The PDK used here is ASAP7 with modified .lib files: the timing, capacitance and power values were changed, while the .lef, .gds and wire RC files are unchanged. All results below are for the modified .lib, and differ from what the original PDK gives.

==> src/rtl/debug_settings_ctl.sv <==
// Debug mux settings controller: CPU bus loads a shadow copy of the
// channel words, and a commit transfers all of them to the live settings
// in one edge, either right away or at a programmed system time.

package settings;
  localparam int NUM_CH = 4;

  // Each channel word is {type[63:56], value[55:0]}.
  typedef struct packed {
    logic [NUM_CH-1:0][63:0] value;
  } debug_settings_t;
endpackage

// state | meaning
// ------+------------------------------------------------------------
// IDLE  | shadow/target writable, waiting for a commit
// ARMED | timed commit pending, comparing SYS_TIME[55:8] to target
// APPLY | single cycle, shadow copied to live settings on exit edge
module debug_settings_ctl #(
  parameter int NUM_CH    = settings::NUM_CH,
  parameter int BUS_WIDTH = 16
) (
  input  logic                      CLK,
  input  logic                      RST_N,
  input  logic                      BUS_WE,
  input  logic [4:0]                BUS_ADDR,
  input  logic [BUS_WIDTH-1:0]      BUS_DATA,
  input  logic [55:0]               SYS_TIME,
  output settings::debug_settings_t DEBUG_SETTINGS,
  output logic                      BUSY,
  output logic                      COMMIT_DONE,
  output logic                      ERR_LATE,
  output logic                      ERR_WRITE_DROP
);

  typedef enum logic [1:0] {
    IDLE  = 2'd0,
    ARMED = 2'd1,
    APPLY = 2'd2
  } state_t;

  state_t                   state_q, state_d;
  logic                     wr_q;
  logic [4:0]               addr_q;
  logic [BUS_WIDTH-1:0]     data_q;
  logic [55:8]              sys_time_q;
  logic [55:8]              target_q;
  logic [NUM_CH-1:0][63:0]  shadow_q;

  logic shadow_wr, target_wr, ctl_wr;
  logic ctl_commit, ctl_timed, ctl_clr, ctl_cancel;
  logic do_apply, set_late, set_drop;

  // Only 256-tick granularity matters for activation.
  logic unused_time_bits;
  assign unused_time_bits = ^SYS_TIME[7:0];

  // Bus write and system time are registered so decode and time compare
  // both see the same sampled cycle.
  always_ff @(posedge CLK or negedge RST_N) begin
    if (!RST_N) begin
      wr_q       <= 1'b0;
      addr_q     <= '0;
      data_q     <= '0;
      sys_time_q <= '0;
    end else begin
      wr_q       <= BUS_WE;
      addr_q     <= BUS_ADDR;
      data_q     <= BUS_DATA;
      sys_time_q <= SYS_TIME[55:8];
    end
  end

  assign shadow_wr  = wr_q && (addr_q < 5'd16);
  assign target_wr  = wr_q && (addr_q >= 5'd16) && (addr_q <= 5'd19);
  assign ctl_wr     = wr_q && (addr_q == 5'd20);
  assign ctl_commit = ctl_wr && data_q[0];
  assign ctl_timed  = data_q[1];
  assign ctl_clr    = ctl_wr && data_q[2];
  assign ctl_cancel = ctl_wr && data_q[3];

  assign BUSY = (state_q != IDLE);

  // State register.
  always_ff @(posedge CLK or negedge RST_N) begin
    if (!RST_N) state_q <= IDLE;
    else        state_q <= state_d;
  end

  // Next-state logic and per-cycle action strobes.
  always_comb begin
    state_d  = state_q;
    do_apply = 1'b0;
    set_late = 1'b0;
    set_drop = 1'b0;
    case (state_q)
      IDLE: begin
        if (ctl_commit) begin
          if (!ctl_timed) begin
            state_d = APPLY;
          end else if (target_q <= sys_time_q) begin
            state_d  = APPLY;
            set_late = 1'b1;
          end else begin
            state_d = ARMED;
          end
        end
      end
      ARMED: begin
        if (shadow_wr || target_wr || ctl_commit) set_drop = 1'b1;
        // Cancel beats a simultaneous time match.
        if (ctl_cancel)                    state_d = IDLE;
        else if (sys_time_q == target_q)   state_d = APPLY;
      end
      APPLY: begin
        if (shadow_wr || target_wr) set_drop = 1'b1;
        do_apply = 1'b1;
        state_d  = IDLE;
      end
      default: state_d = IDLE;
    endcase
  end

  // Shadow and target registers, writable only while idle.
  always_ff @(posedge CLK or negedge RST_N) begin
    if (!RST_N) begin
      shadow_q <= '0;
      target_q <= '0;
    end else if (state_q == IDLE) begin
      if (shadow_wr) begin
        shadow_q[addr_q[3:2]][int'(addr_q[1:0])*BUS_WIDTH +: BUS_WIDTH] <= data_q;
      end
      if (target_wr) begin
        case (addr_q[1:0])
          2'd0:    target_q[15:8]  <= data_q[15:8];
          2'd1:    target_q[31:16] <= data_q;
          2'd2:    target_q[47:32] <= data_q;
          default: target_q[55:48] <= data_q[7:0];
        endcase
      end
    end
  end

  // Live settings update as a whole, with the done pulse in the same cycle.
  always_ff @(posedge CLK or negedge RST_N) begin
    if (!RST_N) begin
      DEBUG_SETTINGS <= '0;
      COMMIT_DONE    <= 1'b0;
    end else begin
      COMMIT_DONE <= do_apply;
      if (do_apply) DEBUG_SETTINGS.value <= shadow_q;
    end
  end

  // Sticky error flags; a new event outranks a clear in the same cycle.
  always_ff @(posedge CLK or negedge RST_N) begin
    if (!RST_N) begin
      ERR_LATE       <= 1'b0;
      ERR_WRITE_DROP <= 1'b0;
    end else begin
      ERR_LATE       <= set_late | (ERR_LATE & ~ctl_clr);
      ERR_WRITE_DROP <= set_drop | (ERR_WRITE_DROP & ~ctl_clr);
    end
  end

endmodule

==> config.mk <==
export PLATFORM = asap7
export DESIGN_NAME = debug_settings_ctl
export DESIGN_NICKNAME = d
export VERILOG_FILES = /design/src/rtl/debug_settings_ctl.sv
export SDC_FILE = /design/constraint.sdc
export NUM_CORES = 1
export LEC_CHECK = 0
export BC_NLDM_LIB_FILES = /design/modified/asap7sc7p5t_AO_RVT_FF_nldm_211120.lib /design/modified/asap7sc7p5t_INVBUF_RVT_FF_nldm_220122.lib /design/modified/asap7sc7p5t_OA_RVT_FF_nldm_211120.lib /design/modified/asap7sc7p5t_SIMPLE_RVT_FF_nldm_211120.lib /design/modified/asap7sc7p5t_SEQ_RVT_FF_nldm_220123.lib
export BUFFER_PORTS_ARGS = -buffer_cell BUFx2_ASAP7_75t_R
export CORE_MARGIN = 1.2
export CORE_UTILIZATION = 30
export CORNER = BC
export CTS_CLUSTER_SIZE = 25
export DETAILED_ROUTE_END_ITERATION = 12
export PLACE_DENSITY = 0.55
export SKIP_CTS_REPAIR_TIMING = 1
export SYNTH_ARGS = -nofsm -noshare
export SYNTH_HDL_FRONTEND = slang
export SYNTH_SLANG_ARGS = --single-unit
==> constraint.sdc <==
# times in ps, capacitances in fF
create_clock -name CLK -period 160 [get_ports CLK]
set_input_delay 8 -clock CLK [delete_from_list [all_inputs] [get_ports CLK]]
set_output_delay 8 -clock CLK [all_outputs]
set_load 1 [all_outputs]
==> asap7_excerpts/config.mk <==
# Some lines of asap7/config.mk
# A value set with ?= is a default, which the design's own settings replace.
export DONT_USE_CELLS          = *x1p*_ASAP7* *xp*_ASAP7*
export DONT_USE_CELLS          += SDF* ICG*
export PLACE_DENSITY ?= 0.60
export MIN_ROUTING_LAYER       ?= M2
export MIN_CLK_ROUTING_LAYER   ?= M4
export MAX_ROUTING_LAYER       ?= M7
==> asap7_excerpts/tech.lef <==
# Some lines of asap7/lef/asap7_tech_1x_201209.lef
LAYER M2
  TYPE ROUTING ;
  DIRECTION HORIZONTAL ;
  WIDTH 0.018 ;
  PITCH 0.045 0.036 ;
END M2
LAYER M3
  TYPE ROUTING ;
  DIRECTION VERTICAL ;
  PITCH 0.036 ;
  WIDTH 0.018 ;
END M3
LAYER M4
  TYPE ROUTING ;
  DIRECTION HORIZONTAL ;
  PITCH 0.048 ;
  WIDTH 0.024 ;
END M4
LAYER M5
  TYPE ROUTING ;
  DIRECTION VERTICAL ;
  PITCH 0.048 ;
  WIDTH 0.024 ;
END M5
LAYER M6
  TYPE ROUTING ;
  DIRECTION HORIZONTAL ;
  PITCH 0.064 ;
  WIDTH 0.032 ;
END M6
LAYER M7
  TYPE ROUTING ;
  DIRECTION VERTICAL ;
  PITCH 0.064 ;
  WIDTH 0.032 ;
  TYPE ROUTING ;
  DIRECTION VERTICAL ;
END M7
# Some lines of asap7/lef/asap7sc7p5t_28_R_1x_220121a.lef
SITE asap7sc7p5t
  CLASS CORE ;
  SIZE 0.054 BY 0.270 ;
END asap7sc7p5t
==> asap7_excerpts/setRC.tcl <==
# Some lines of asap7/setRC.tcl
# Resistance in kohm and capacitance in fF, per um of wire. Final timing uses extracted values instead.
set_layer_rc -layer M2 -resistance 4.62311E-02 -capacitance 1.84542E-01
set_layer_rc -layer M3 -resistance 3.63251E-02 -capacitance 1.53955E-01
set_layer_rc -layer M4 -resistance 2.03083E-02 -capacitance 1.89434E-01
set_layer_rc -layer M5 -resistance 1.93005E-02 -capacitance 1.71593E-01
set_layer_rc -layer M6 -resistance 1.18619E-02 -capacitance 1.76146E-01
set_layer_rc -layer M7 -resistance 1.25311E-02 -capacitance 1.47030E-01
set_wire_rc -signal -resistance 3.23151E-02 -capacitance 1.73323E-01
set_wire_rc -clock -resistance 5.13971E-02 -capacitance 1.44549E-01
==> asap7_excerpts/modified/cells.lib <==
/* modified .lib: these are not the original PDK's values */
/* Excerpt of the modified library that the flow read. Cells: for some kinds of gate, the type with
   the most total area after synthesis. It also covers part of the worst setup path after layout.
   Some of that path's arcs have their delay table, with only the index points near the path's slews
   and loads. Of an arc's conditions, only those that set its delay on the path are kept. The other
   tables are samples, cut to their first index points. Units and nominal conditions, the same in
   each file, are given once. Everything else is left out. */
/* /design/modified/asap7sc7p5t_AO_RVT_FF_nldm_211120.lib (modified) */
library (asap7sc7p5t_AO_RVT_FF_nldm_211120) {
  delay_model : table_lookup;
  capacitive_load_unit (1,ff);
  leakage_power_unit : "1pW";
  time_unit : "1ps";
  voltage_unit : "1V";
  nom_voltage : 0.77;
  lu_table_template (delay_template_7x7_x1) {
    variable_1 : input_net_transition;
    variable_2 : total_output_net_capacitance;
  }
  power_lut_template (power_template_7x7_x1) {
    variable_1 : input_transition_time;
    variable_2 : total_output_net_capacitance;
  }
  cell (AO221x1_ASAP7_75t_R) {
    area : 0.1458;
    pin (Y) {
      direction : output;
      function : "(A1 * A2) + (B1 * B2) + (C)";
      timing () {
        related_pin : "B1";
        timing_sense : positive_unate;
        timing_type : combinational;
        when : "(A1 * !A2 * B2 * !C)";
        cell_fall (delay_template_7x7_x1) {
          index_1 ("5, 10");
          index_2 ("0.72, 1.44, 2.88");
          values ( \
            "13.2603, 15.0491, 18.0239", \
            "14.1217, 15.9096, 18.8803" \
          );
        }
      }
    }
    pin (A1) {
      direction : input;
      capacitance : 0.398542;
      rise_capacitance : 0.392829;
      fall_capacitance : 0.398542;
    }
    pin (A2) {
      direction : input;
      capacitance : 0.372561;
      rise_capacitance : 0.3704;
      fall_capacitance : 0.372561;
    }
    pin (B1) {
      direction : input;
      capacitance : 0.433531;
      rise_capacitance : 0.43352;
      fall_capacitance : 0.433531;
    }
    pin (B2) {
      direction : input;
      capacitance : 0.408565;
      rise_capacitance : 0.408565;
      fall_capacitance : 0.404708;
    }
    pin (C) {
      direction : input;
      capacitance : 0.406153;
      rise_capacitance : 0.400283;
      fall_capacitance : 0.406153;
    }
  }
  cell (AOI21x1_ASAP7_75t_R) {
    area : 0.11664;
    leakage_power () {
      value : 116.341;
    }
    pin (Y) {
      direction : output;
      function : "(!A1 * !B) + (!A2 * !B)";
      internal_power () {
        related_pin : "B";
        when : "(!A1 * !A2)";
        rise_power (power_template_7x7_x1) {
          index_1 ("5, 10");
          index_2 ("0.36, 0.72, 1.44");
          values ( \
            "0.412496, 0.418569, 0.424881", \
            "0.405554, 0.408923, 0.414867" \
          );
        }
      }
    }
    pin (A1) {
      direction : input;
      capacitance : 0.94224;
      rise_capacitance : 0.929693;
      fall_capacitance : 0.94224;
    }
    pin (A2) {
      direction : input;
      capacitance : 0.828225;
      rise_capacitance : 0.827518;
      fall_capacitance : 0.828225;
    }
    pin (B) {
      direction : input;
      capacitance : 0.943631;
      rise_capacitance : 0.943631;
      fall_capacitance : 0.941739;
    }
  }
}
/* /design/modified/asap7sc7p5t_INVBUF_RVT_FF_nldm_220122.lib (modified) */
library (asap7sc7p5t_INVBUF_RVT_FF_nldm_211120) {
  lu_table_template (delay_template_7x7_x1) {
    variable_1 : input_net_transition;
    variable_2 : total_output_net_capacitance;
  }
  cell (BUFx2_ASAP7_75t_R) {
    area : 0.0729;
    leakage_power () {
      value : 146.994;
    }
    pin (Y) {
      direction : output;
      function : "A";
      timing () {
        related_pin : "A";
        timing_sense : positive_unate;
        timing_type : combinational;
        cell_rise (delay_template_7x7_x1) {
          index_1 ("5, 10, 20");
          index_2 ("1.44, 2.88");
          values ( \
            "8.34145, 9.84477", \
            "9.34375, 10.8432", \
            "11.12, 12.6101" \
          );
        }
      }
    }
    pin (A) {
      direction : input;
      capacitance : 0.450093;
      rise_capacitance : 0.450093;
      fall_capacitance : 0.449831;
    }
  }
  cell (INVx1_ASAP7_75t_R) {
    area : 0.04374;
    leakage_power () {
      value : 39.1394;
    }
    pin (Y) {
      direction : output;
      function : "!A";
      timing () {
        related_pin : "A";
        timing_sense : negative_unate;
        timing_type : combinational;
        cell_rise (delay_template_7x7_x1) {
          index_1 ("5, 10");
          index_2 ("0.72, 1.44, 2.88");
          values ( \
            "4.89066, 6.75026, 10.3917", \
            "6.28242, 8.33379, 11.9588" \
          );
        }
      }
    }
    pin (A) {
      direction : input;
      capacitance : 0.608507;
      rise_capacitance : 0.608473;
      fall_capacitance : 0.608507;
    }
  }
}
/* /design/modified/asap7sc7p5t_OA_RVT_FF_nldm_211120.lib (modified) */
library (asap7sc7p5t_OA_RVT_FF_nldm_211120) {
  lu_table_template (delay_template_7x7_x1) {
    variable_1 : input_net_transition;
    variable_2 : total_output_net_capacitance;
  }
  power_lut_template (power_template_7x7_x1) {
    variable_1 : input_transition_time;
    variable_2 : total_output_net_capacitance;
  }
  cell (OA211x2_ASAP7_75t_R) {
    area : 0.11664;
    pin (Y) {
      direction : output;
      function : "(A1 * B * C) + (A2 * B * C)";
      timing () {
        related_pin : "B";
        timing_sense : positive_unate;
        timing_type : combinational;
        when : "(A1 * A2 * C)";
        cell_fall (delay_template_7x7_x1) {
          index_1 ("5, 10, 20");
          index_2 ("1.44, 2.88");
          values ( \
            "20.7124, 23.0443", \
            "21.9951, 24.3244", \
            "24.5286, 26.8611" \
          );
        }
      }
    }
    pin (A1) {
      direction : input;
      capacitance : 0.530343;
      rise_capacitance : 0.525906;
      fall_capacitance : 0.530343;
    }
    pin (A2) {
      direction : input;
      capacitance : 0.559011;
      rise_capacitance : 0.558666;
      fall_capacitance : 0.559011;
    }
    pin (B) {
      direction : input;
      capacitance : 0.428277;
      rise_capacitance : 0.428277;
      fall_capacitance : 0.421685;
    }
    pin (C) {
      direction : input;
      capacitance : 0.438316;
      rise_capacitance : 0.438316;
      fall_capacitance : 0.430359;
    }
  }
  cell (OA21x2_ASAP7_75t_R) {
    area : 0.10206;
    leakage_power () {
      value : 265.2;
    }
    pin (Y) {
      direction : output;
      function : "(A1 * B) + (A2 * B)";
      timing () {
        related_pin : "B";
        timing_sense : positive_unate;
        timing_type : combinational;
        when : "(A1 * A2)";
        cell_fall (delay_template_7x7_x1) {
          index_1 ("10, 20, 40");
          index_2 ("1.44, 2.88");
          values ( \
            "11.4495, 13.1166", \
            "13.9261, 15.6234", \
            "17.6215, 19.3925" \
          );
        }
      }
      internal_power () {
        related_pin : "B";
        when : "(!A1 * A2)";
        rise_power (power_template_7x7_x1) {
          index_1 ("5, 10");
          index_2 ("1.44, 2.88, 5.76");
          values ( \
            "0.205623, 0.215139, 0.225743", \
            "0.200036, 0.20892, 0.220087" \
          );
        }
      }
    }
    pin (A1) {
      direction : input;
      capacitance : 0.60599;
      rise_capacitance : 0.597918;
      fall_capacitance : 0.60599;
    }
    pin (A2) {
      direction : input;
      capacitance : 0.63552;
      rise_capacitance : 0.63552;
      fall_capacitance : 0.635453;
    }
    pin (B) {
      direction : input;
      capacitance : 0.623595;
      rise_capacitance : 0.623595;
      fall_capacitance : 0.616667;
    }
  }
  cell (OAI22x1_ASAP7_75t_R) {
    area : 0.1458;
    pin (Y) {
      direction : output;
      function : "(!A1 * !A2) + (!B1 * !B2)";
      timing () {
        related_pin : "B2";
        timing_sense : negative_unate;
        timing_type : combinational;
        when : "(A1 * A2 * !B1)";
        cell_rise (delay_template_7x7_x1) {
          index_1 ("5, 10, 20");
          index_2 ("0.72, 1.44, 2.88");
          values ( \
            "7.3645, 8.88149, 11.9103", \
            "8.56, 10.0881, 13.1263", \
            "10.8401, 12.6215, 15.6586" \
          );
        }
      }
    }
    pin (A1) {
      direction : input;
      capacitance : 1.17369;
      rise_capacitance : 1.15766;
      fall_capacitance : 1.17369;
    }
    pin (A2) {
      direction : input;
      capacitance : 1.30849;
      rise_capacitance : 1.30849;
      fall_capacitance : 1.30755;
    }
    pin (B1) {
      direction : input;
      capacitance : 1.0823;
      rise_capacitance : 1.08095;
      fall_capacitance : 1.0823;
    }
    pin (B2) {
      direction : input;
      capacitance : 1.22427;
      rise_capacitance : 1.22427;
      fall_capacitance : 1.20815;
    }
  }
}
/* /design/modified/asap7sc7p5t_SIMPLE_RVT_FF_nldm_211120.lib (modified) */
library (asap7sc7p5t_SIMPLE_RVT_FF_nldm_250407) {
  lu_table_template (delay_template_7x7) {
    variable_1 : input_net_transition;
    variable_2 : total_output_net_capacitance;
  }
  cell (AND2x2_ASAP7_75t_R) {
    area : 0.08748;
    cell_leakage_power : 209.282;
    leakage_power () {
      value : 209.282;
    }
    pin (Y) {
      direction : output;
      function : "(A * B)";
      timing () {
        related_pin : "A";
        timing_sense : positive_unate;
        timing_type : combinational;
        cell_rise (delay_template_7x7) {
          index_1 ("5, 10");
          index_2 ("1.44, 2.88, 5.76");
          values ( \
            "11.8744, 13.9077, 17.4151", \
            "12.667, 14.6983, 18.2011" \
          );
        }
      }
    }
    pin (A) {
      direction : input;
      capacitance : 0.542906;
      rise_capacitance : 0.542906;
      fall_capacitance : 0.532067;
    }
    pin (B) {
      direction : input;
      capacitance : 0.553931;
      rise_capacitance : 0.553093;
      fall_capacitance : 0.553931;
    }
  }
  cell (MAJx2_ASAP7_75t_R) {
    area : 0.13122;
    cell_leakage_power : 266.09;
    leakage_power () {
      value : 266.09;
    }
    pin (Y) {
      direction : output;
      function : "(A * B) + (A * C) + (B * C)";
      timing () {
        related_pin : "A";
        timing_sense : positive_unate;
        timing_type : combinational;
        cell_rise (delay_template_7x7) {
          index_1 ("5, 10, 20");
          index_2 ("1.44, 2.88");
          values ( \
            "16.5783, 19.1432", \
            "18.0192, 20.5801", \
            "20.8694, 23.4227" \
          );
        }
      }
    }
    pin (A) {
      direction : input;
      capacitance : 0.528071;
      rise_capacitance : 0.528071;
      fall_capacitance : 0.527826;
    }
    pin (B) {
      direction : input;
      capacitance : 1.00056;
      rise_capacitance : 0.99172;
      fall_capacitance : 1.00056;
    }
    pin (C) {
      direction : input;
      capacitance : 0.861648;
      rise_capacitance : 0.859608;
      fall_capacitance : 0.861648;
    }
  }
  cell (NAND2x1_ASAP7_75t_R) {
    area : 0.08748;
    cell_leakage_power : 89.0878;
    leakage_power () {
      value : 89.0878;
    }
    pin (Y) {
      direction : output;
      function : "(!A) + (!B)";
      timing () {
        related_pin : "A";
        timing_sense : negative_unate;
        timing_type : combinational;
        cell_rise (delay_template_7x7) {
          index_1 ("5, 10");
          index_2 ("0.72, 1.44");
          values ( \
            "6.51415, 8.19605", \
            "7.89094, 9.58289" \
          );
        }
      }
    }
    pin (A) {
      direction : input;
      capacitance : 1.12214;
      rise_capacitance : 1.12214;
      fall_capacitance : 1.08712;
    }
    pin (B) {
      direction : input;
      capacitance : 1.12377;
      rise_capacitance : 1.1221;
      fall_capacitance : 1.12377;
    }
  }
  cell (NOR2x1_ASAP7_75t_R) {
    area : 0.08748;
    cell_leakage_power : 61.4697;
    leakage_power () {
      value : 61.4697;
    }
    pin (Y) {
      direction : output;
      function : "(!A * !B)";
      timing () {
        related_pin : "A";
        timing_sense : negative_unate;
        timing_type : combinational;
        cell_rise (delay_template_7x7) {
          index_1 ("5, 10, 20");
          index_2 ("0.72, 1.44");
          values ( \
            "5.01103, 6.40619", \
            "5.91112, 7.35081", \
            "7.07073, 8.78723" \
          );
        }
      }
    }
    pin (A) {
      direction : input;
      capacitance : 1.19838;
      rise_capacitance : 1.15803;
      fall_capacitance : 1.19838;
    }
    pin (B) {
      direction : input;
      capacitance : 1.21461;
      rise_capacitance : 1.21461;
      fall_capacitance : 1.21245;
    }
  }
  cell (OR2x2_ASAP7_75t_R) {
    area : 0.08748;
    cell_leakage_power : 237.094;
    leakage_power () {
      value : 237.094;
    }
    pin (Y) {
      direction : output;
      function : "(A) + (B)";
      timing () {
        related_pin : "A";
        timing_sense : positive_unate;
        timing_type : combinational;
        cell_rise (delay_template_7x7) {
          index_1 ("5, 10, 20");
          index_2 ("1.44, 2.88, 5.76");
          values ( \
            "9.71292, 11.3145, 14.1379", \
            "10.7742, 12.3716, 15.2003", \
            "12.7744, 14.3718, 17.193" \
          );
        }
      }
    }
    pin (A) {
      direction : input;
      capacitance : 0.57986;
      rise_capacitance : 0.567126;
      fall_capacitance : 0.57986;
    }
    pin (B) {
      direction : input;
      capacitance : 0.577762;
      rise_capacitance : 0.577762;
      fall_capacitance : 0.577186;
    }
  }
  cell (TIEHIx1_ASAP7_75t_R) {
    area : 0.04374;
    cell_leakage_power : 1.05511;
    leakage_power () {
      value : 1.05511;
    }
    pin (H) {
      direction : output;
      function : "1";
    }
  }
  cell (XNOR2x1_ASAP7_75t_R) {
    area : 0.17496;
    pin (Y) {
      direction : output;
      function : "(A * B) + (!A * !B)";
      timing () {
        related_pin : "B";
        timing_sense : positive_unate;
        timing_type : combinational;
        when : "A";
        cell_fall (delay_template_7x7) {
          index_1 ("20, 40, 80");
          index_2 ("0.72, 1.44");
          values ( \
            "12.5596, 13.8076", \
            "15.6228, 16.9094", \
            "19.8819, 21.2257" \
          );
        }
      }
    }
    pin (A) {
      direction : input;
      capacitance : 1.22729;
      rise_capacitance : 1.1947;
      fall_capacitance : 1.22729;
    }
    pin (B) {
      direction : input;
      capacitance : 1.24045;
      rise_capacitance : 1.23001;
      fall_capacitance : 1.24045;
    }
  }
  cell (XNOR2x2_ASAP7_75t_R) {
    area : 0.16038;
    cell_leakage_power : 271.682;
    leakage_power () {
      value : 271.682;
    }
    pin (Y) {
      direction : output;
      function : "(A * B) + (!A * !B)";
    }
    pin (A) {
      direction : input;
      capacitance : 0.790035;
      rise_capacitance : 0.785356;
      fall_capacitance : 0.790035;
    }
    pin (B) {
      direction : input;
      capacitance : 0.740468;
      rise_capacitance : 0.740468;
      fall_capacitance : 0.670298;
    }
  }
}
/* /design/modified/asap7sc7p5t_SEQ_RVT_FF_nldm_220123.lib (modified) */
library (asap7sc7p5t_SEQ_RVT_FF_nldm_220123) {
  lu_table_template (delay_template_7x7) {
    variable_1 : input_net_transition;
    variable_2 : total_output_net_capacitance;
  }
  power_lut_template (passive_power_template_7x1) {
    variable_1 : input_transition_time;
  }
  cell (DFFASRHQNx1_ASAP7_75t_R) {
    area : 0.37908;
    leakage_power () {
      value : 305.074;
    }
    pin (QN) {
      direction : output;
      function : "IQN";
      timing () {
        related_pin : "CLK";
        timing_sense : non_unate;
        timing_type : rising_edge;
        cell_fall (delay_template_7x7) {
          index_1 ("5, 10");
          index_2 ("1.44, 2.88, 5.76");
          values ( \
            "38.4187, 44.4188, 53.5704", \
            "39.879, 45.8798, 55.0287" \
          );
        }
      }
    }
    pin (CLK) {
      direction : input;
      capacitance : 0.437742;
      rise_capacitance : 0.437742;
      fall_capacitance : 0.437573;
      internal_power () {
        when : "(!D * !RESETN * !SETN * !QN)";
        rise_power (passive_power_template_7x1) {
          index_1 ("5, 10");
          values ( \
            "0.351225, 0.346143" \
          );
        }
      }
    }
    pin (D) {
      direction : input;
      capacitance : 0.542383;
      rise_capacitance : 0.542383;
      fall_capacitance : 0.539845;
    }
    pin (RESETN) {
      direction : input;
      capacitance : 0.698531;
      rise_capacitance : 0.698531;
      fall_capacitance : 0.696264;
    }
    pin (SETN) {
      direction : input;
      capacitance : 1.01308;
      rise_capacitance : 1.01104;
      fall_capacitance : 1.01308;
    }
    ff (IQN,IQNN) {
      clear : "!SETN";
      clocked_on : "CLK";
      next_state : "!D";
      preset : "!RESETN";
    }
  }
}
The following results are with the modified .lib, not the original.
Word level (Yosys, flattened, before mapping)
Cells that the tools add are included.
{"block": "totals", "elab_cells": 80, "out_inout_bits": 260, "reg_bits": 635}
{"block": "classes", "n_shift": 2, "reduce_logical": 20, "n_mux": 17, "bitwise": 6, "addsub": 1, "eq_ne": 8, "n_lt_le_gt_ge": 6}
{"operator": "256-bit bitwise mux", "count": 1}
{"operator": "64-bit demux with 2-bit select", "count": 1}
{"operator": "64-bit 2-to-1 mux", "count": 1}
{"operator": "16-bit by 33-bit variable shift with 64-bit output (first input constant)", "count": 1}
{"operator": "16-bit by 33-bit variable part select with 64-bit output", "count": 1}
{"operator": "48-bit == test", "count": 1}
{"operator": "48-bit less-or-equal comparator", "count": 1}
{"operator": "6-bit negator with 33-bit output", "count": 1}
{"operator": "3-bit AND reduction", "count": 4}
{"operator": "2-bit 2-to-1 mux", "count": 5}
{"operator": "1-bit logical AND", "count": 8}
{"operator": "1-bit 2-to-1 mux", "count": 7}
{"operator": "5-bit == test (second input constant)", "count": 1}
{"operator": "5-bit >= comparator (second input constant)", "count": 1}
{"operator": "5-bit less-or-equal comparator (second input constant)", "count": 1}
{"operator": "5-bit < comparator (second input constant)", "count": 1}
{"operator": "2-bit by 1-bit == test with 1-bit output (second input constant)", "count": 2}
{"operator": "2-bit == test (second input constant)", "count": 2}
{"operator": "2-bit zero test", "count": 2}
{"operator": "2-bit one-hot mux with 2 select lines", "count": 1}
{"operator": "2-bit AND reduction", "count": 2}
{"operator": "2-bit by 3-bit < comparator with 1-bit output (second input constant)", "count": 1}
{"operator": "3-bit inequality test (second input constant)", "count": 1}
{"operator": "3-bit OR reduction", "count": 1}
{"operator": "8 further kinds", "count": 12}

Longest topological paths before layout
{"block": "depth", "ltp_word": 8, "mapped_depth": 10}

Worst setup path before layout
No wires, ideal clock.
{"block": "synth_timing", "kind": "register -> register", "from": "register target_q[8] in the netlist's numbering", "to": "register state_q[0]", "path_slack_ps": -16.8, "required_time_ps": 155.8, "arrival_time_ps": 172.6, "path_stages_with_launch": 9, "setup_ps": 4.2, "path_buffers": 1, "cell_sequence": "DFFASRHQNx1 XNOR2x2 AND5x1 AND4x1 AND4x1 NAND2x1 OA211x2 AO32x1 BUFx3"}
{"block": "synth_between", "elab_chain_cells": 5}
{"element": "start, declared", "line": "47", "text": "logic [55:8] target_q;"}
{"element": "48-bit less-or-equal comparator", "line": "101", "text": "end else if (target_q <= sys_time_q) begin"}
{"element": "2-bit 2-to-1 mux", "line": "101"}
{"element": "2-bit 2-to-1 mux", "line": "99", "text": "if (!ctl_timed) begin"}
{"element": "2-bit 2-to-1 mux", "line": "98", "text": "if (ctl_commit) begin"}
{"element": "2-bit one-hot mux with 2 select lines", "line": "96", "text": "case (state_q)"}
{"element": "end signal, assigned", "line": "87", "text": "else state_q <= state_d;"}
{"element": "end, declared", "line": "42", "text": "state_t state_q, state_d;"}
Several ways; a longest one is shown, not always the timed one. The select of a mux whose other input is x is not followed.
A chain may end at the register's enable or synchronous reset.

Worst setup path in the final report
{"block": "layout_timing", "from": "register target_q[30] in the netlist's numbering", "to": "register ERR_LATE"}
{"block": "layout_between", "elab_chain_cells": 6}
{"element": "48-bit less-or-equal comparator", "line": "101"}
{"element": "1-bit 2-to-1 mux", "line": "101"}
{"element": "1-bit 2-to-1 mux", "line": "99"}
{"element": "1-bit 2-to-1 mux", "line": "98"}
{"element": "1-bit 2-to-1 mux", "line": "96"}
{"element": "1-bit bitwise OR", "line": "161", "text": "ERR_LATE <= set_late | (ERR_LATE & ~ctl_clr);"}
{"element": "end signal, assigned", "line": "161"}
{"element": "end, declared", "line": "32", "text": "output logic ERR_LATE,"}
No other way between the ends.

Cells and area after synthesis, for the excerpt's cell types
{"lib_cell": "DFFASRHQNx1", "count": 635, "total_area_um2": 240.716}
{"lib_cell": "AOI21x1", "count": 267, "total_area_um2": 31.143}
{"lib_cell": "OA21x2", "count": 302, "total_area_um2": 30.822}
{"lib_cell": "NAND2x1", "count": 315, "total_area_um2": 27.556}
{"lib_cell": "INVx1", "count": 319, "total_area_um2": 13.953}
{"lib_cell": "AND2x2", "count": 149, "total_area_um2": 13.035}
{"lib_cell": "BUFx2", "count": 157, "total_area_um2": 11.445}
{"lib_cell": "NOR2x1", "count": 20, "total_area_um2": 1.750}
{"lib_cell": "OR2x2", "count": 18, "total_area_um2": 1.575}
{"lib_cell": "XNOR2x2", "count": 8, "total_area_um2": 1.283}
{"lib_cell": "XNOR2x1", "count": 6, "total_area_um2": 1.050}
{"lib_cell": "OA211x2", "count": 8, "total_area_um2": 0.933}
{"lib_cell": "AO221x1", "count": 6, "total_area_um2": 0.875}
{"lib_cell": "MAJx2", "count": 5, "total_area_um2": 0.656}
{"lib_cell": "OAI22x1", "count": 3, "total_area_um2": 0.437}
{"lib_cell": "TIEHIx1", "count": 1, "total_area_um2": 0.044}
{"lib_cell": "types not in the excerpt (22)", "count": 207, "total_area_um2": 20.397}
{"lib_cell": "total", "count": 2426, "total_area_um2": 397.670}

Slew, load and delay along the final worst setup path
With extracted wires. A load is pins plus wire; the timer also models wire resistance, so a delay can differ from the table's value at that load.
{"block": "layout_launch", "kind": "register -> register", "launch_clk_at_ps": 45.2}
{"lib_cell": "DFFASRHQNx1", "pins": "CLK to QN", "edge_in_out": "rise to fall", "input_wire_delay_ps": 0.0, "input_slew_ps": 8.2, "load_fF": 2.06, "arc_delay_ps": 41.8, "t_out_ps": 87.1}
{"lib_cell": "XNOR2x1", "pins": "B to Y", "edge_in_out": "fall to fall", "input_wire_delay_ps": 0.2, "input_slew_ps": 21.8, "load_fF": 0.67, "arc_delay_ps": 12.7, "t_out_ps": 100.0}
{"lib_cell": "OA211x2", "pins": "B to Y", "edge_in_out": "fall to fall", "input_wire_delay_ps": 0.1, "input_slew_ps": 7.2, "load_fF": 1.97, "arc_delay_ps": 22.1, "t_out_ps": 122.1}
{"lib_cell": "OA21x2", "pins": "B to Y", "edge_in_out": "fall to fall", "input_wire_delay_ps": 0.1, "input_slew_ps": 10.2, "load_fF": 0.79, "arc_delay_ps": 10.7, "t_out_ps": 133.0}
{"lib_cell": "AO221x1", "pins": "B1 to Y", "edge_in_out": "fall to fall", "input_wire_delay_ps": 0.1, "input_slew_ps": 5.4, "load_fF": 1.05, "arc_delay_ps": 14.1, "t_out_ps": 147.1}
{"lib_cell": "AO222x2", "pins": "B1 to Y", "edge_in_out": "fall to fall", "input_wire_delay_ps": 0.2, "input_slew_ps": 7.3, "load_fF": 0.82, "arc_delay_ps": 20.1, "t_out_ps": 167.4}
{"lib_cell": "AO21x1", "pins": "B to Y", "edge_in_out": "fall to fall", "input_wire_delay_ps": 0.1, "input_slew_ps": 6.6, "load_fF": 1.29, "arc_delay_ps": 11.9, "t_out_ps": 179.3}
{"lib_cell": "OA211x2", "pins": "A2 to Y", "edge_in_out": "fall to fall", "input_wire_delay_ps": 0.3, "input_slew_ps": 7.1, "load_fF": 2.55, "arc_delay_ps": 20.1, "t_out_ps": 199.7}
{"lib_cell": "OAI22x1", "pins": "B2 to Y", "edge_in_out": "fall to rise", "input_wire_delay_ps": 0.2, "input_slew_ps": 11.5, "load_fF": 0.64, "arc_delay_ps": 8.7, "t_out_ps": 208.6}
{"block": "layout_capture", "arrival_time_ps": 208.7, "required_time_ps": 192.4, "path_slack_ps": -16.3}

The following results are with the modified .lib, not the original.
==> results.sh <==
export IMPL_cts_tree="built"
export IMPL_fp_dieH_um=38.81
export IMPL_synth_top_area_cell="DFFASRHQNx1"
export IMPL_grt_setup_unrepaired="true"
export IMPL_synth_ff_type="DFFASRHQNx1"
export IMPL_utilization=0.4023
export IMPL_maxClockFrequency_mhz=5672
export IMPL_pwr_density_cell_mw_per_mm2=47500
export IMPL_numClockSinks=635
export IMPL_htree_num_levels=2
export IMPL_relSlewSlack=0.4870
export IMPL_ys_seq_area_frac=0.6053
export IMPL_yosysTopAreaCellShare=0.6053
export IMPL_viasPerCell=6.489
export IMPL_place_gp_congestion=0.5475
export IMPL_reg2reg_slack_ps=-16
export IMPL_yosys_warnings=1
export IMPL_cp_startpoint="target_q[30]"
export IMPL_crit_fanout=3
export IMPL_synthesis_instances=2426
export IMPL_dp_cells=3777
export IMPL_cp_end_kind="flop"
export IMPL_drc=0
export IMPL_peakVddDrop_mv=13.77
export IMPL_worst_slack_ps=-16.32
export IMPL_slew_violations=0
export IMPL_max_cap_violations=0
export IMPL_worst_pin_slew_ps=164.2
export IMPL_setup_viol=3
export IMPL_status="finished with violations"
export IMPL_cts_clk_slew_worst_paths_ps=8
export IMPL_drt_first_pass_iters=4
export IMPL_drt_total_wl_mm=10.61
export IMPL_r2r_end="ERR_LATE"
export IMPL_post_drt_wl_per_cell_um=2.422
export IMPL_cp_required_ps=192
export IMPL_setup_worst_path_end="ERR_LATE"
export IMPL_drtAntennaViolNets=0
export IMPL_grt_max_degree=71
export IMPL_layout_nets=4089
export IMPL_dieArea_sq_mm=0.001506
export IMPL_die_w_um=38.81
export IMPL_grt_pass1_vias=22670
export IMPL_syn_area_per_cell_sq_um=0.1639
export IMPL_finalNonFillerCells=4379
export IMPL_clock_skew_ps=6.850
export IMPL_ys_async_sr_fraction=1.000
export IMPL_row_count=134
export IMPL_hold_viol_final=1
export IMPL_portBuffers=331
export IMPL_crit_path_start_kind="flop"
export IMPL_worst_setup_path_type="flop to flop"
export IMPL_antenna_cells=0
export IMPL_synth_area_top_cells="DFFASRHQNx1 61%, AOI21x1 7.8%, OA21x2 7.8%"
export IMPL_hp_class="input pin to asynchronous set/reset pin"
export IMPL_dr_total_vias=28410
export IMPL_cp_arrival_ps=209
export IMPL_dp_final_hpwl_mm=6.962
export IMPL_grt_use_total=0.07818
export IMPL_violations="hold timing, setup timing"
export IMPL_fin_hold_ws_ps=-0.9576
export IMPL_worst_r2r_path_depth=8
export IMPL_drt_iter0_markers=508
export IMPL_start_util=0.3024
export IMPL_drive_gt1_frac=0.4131
export IMPL_r2r_start="target_q[30]"
export IMPL_synth_area_sq_um=397.7
export IMPL_grt_pass1_wl_mm=14.54
export IMPL_core_area_sq_mm=0.001315
export IMPL_dp_slack_ps=-15.08
export IMPL_root_buffer="BUFx8"
export IMPL_leakagePower_nw=427.1
export IMPL_area_delta_synth_final_pct=33.03
export IMPL_overflow=0
export IMPL_post_route_period_util=1.102
export IMPL_ioPinCount=340
export IMPL_ys_types=38
export IMPL_worstSkewPairLatency_ps=48
export IMPL_cts_buffer_depth=3
export IMPL_cts_buffers=42
export IMPL_ys_seq_elements=635
export IMPL_period_minus_slack_ps=176.3
-- Yosys cell counts (all sizes together) (3+ instances only) --
library cell and instances:
OA21 302, NOR2 20, AO221 6, NAND2 315, OA211 8, BUF 167, OR2 18, AOI22 3
OR4 3, AOI21 267, OR3 9, OAI22 3, AND4 7, MAJ 5, AND3 130, INV 322
AND2 149, AO22 15, XNOR2 14, AO21 8, DFFASRHQN 635, OA222 6
-- worst min path at each step --
| stage | start | end | slack [ps] | cells past startpoint |
|---|---|---|---|---|
| 5_1_grt | BUS_ADDR[1] | addr_q[1] | 0.2 | 7 |
| 6_report | RST_N | DEBUG_SETTINGS[79] | -1 | 5 |
| 3_3_place_gp | SYS_TIME[20] | sys_time_q[20] | 6 | 1 |
| 3_5_place_dp | SYS_TIME[22] | sys_time_q[22] | 6 | 1 |
| 4_1_cts | SYS_TIME[41] | sys_time_q[41] | -52 | 1 |
| 2_1_floorplan | RST_N | COMMIT_DONE | -8 | 0 |
-- state kept, by name (all words and copies together), names as in the netlist, 2 cells and up --
signal and cells:
DEBUG_SETTINGS 256, shadow_q 256, sys_time_q 48, target_q 48
data_q 16, addr_q 5, state_q 2
-- cell type report --
cell class | count | area, sq um
fill | 6299 | 785.8
sequential | 635 | 240.7
multi-input combinational | 1301 | 131.4
timing repair buffer | 1072 | 88.27
tie | 635 | 27.77
clock buffer | 57 | 14.80
inverter | 322 | 14.19
tap | 336 | 9.798
clock inverter | 21 | 2.041
-- cells in the final DEF (no fill, tap or decap), types with 11 or more instances in the layout --
master	count
NAND2x2	11
INVx1	317
NOR2x1	20
OA21x2	302
BUFx6f	47
BUFx2	825
AOI21x1	267
BUFx16f	40
BUFx3	176
BUFx4f	12
DFFASRHQNx1	635
AND2x2	149
AO22x1	15
BUFx12f	19
OR2x2	13
NAND2x1	304
TIEHIx1	635
INVx2	12
AND3x1	130
-- worst max-delay path: stages, from the launching register on --
cell	delay, ps
DFFASRHQNx1	42
XNOR2x1	13
OA211x2	22
OA21x2	11
AO221x1	14
AO222x2	20
AO21x1	12
OA211x2	20
OAI22x1	9
-- cells by family after synthesis --
logic type      Yosys count  synth area share
compound gates          625            0.1748
xor+xnor                 15          0.006269
fa+ha+maj                 5          0.001650
buf+inv                 489           0.06651
flops                   635            0.6053
other cells               1         0.0001100
simple gates            656            0.1454
-- per-layer routing --
layer,vias up,wire length [um],GRT usage
M3,1407,5351,0.1599
M5,0,282,0.01515
M4,295,760,0.01638
M7,-,0,0
M2,16500,4213,0.1903
M6,0,0,0
M1,10210,-,-
-- through the flow --
stage / TNS (ps) / instance area [sq um] / total power [mW]
6_report: -45.19 / 529.0 / 25.13
5_1_grt: -78.42 / 529.0 / 26.04
4_1_cts: -319.0 / 486.3 / 24.59
3_5_place_dp: -41.96 / 469.4 / 20.11
3_3_place_gp: -50.23 / 469.4 / 20.05
2_1_floorplan: -29.43 / 425.5 / 17.19
-- power breakdown --
group | internal (mW) | switching (mW) | total (mW)
clock network | 2.41 | 2.03 | 4.44
registers | 9.63 | 1.18 | 10.8
logic | 5.49 | 4.38 | 9.87
(Power assumes the default switching activity.)
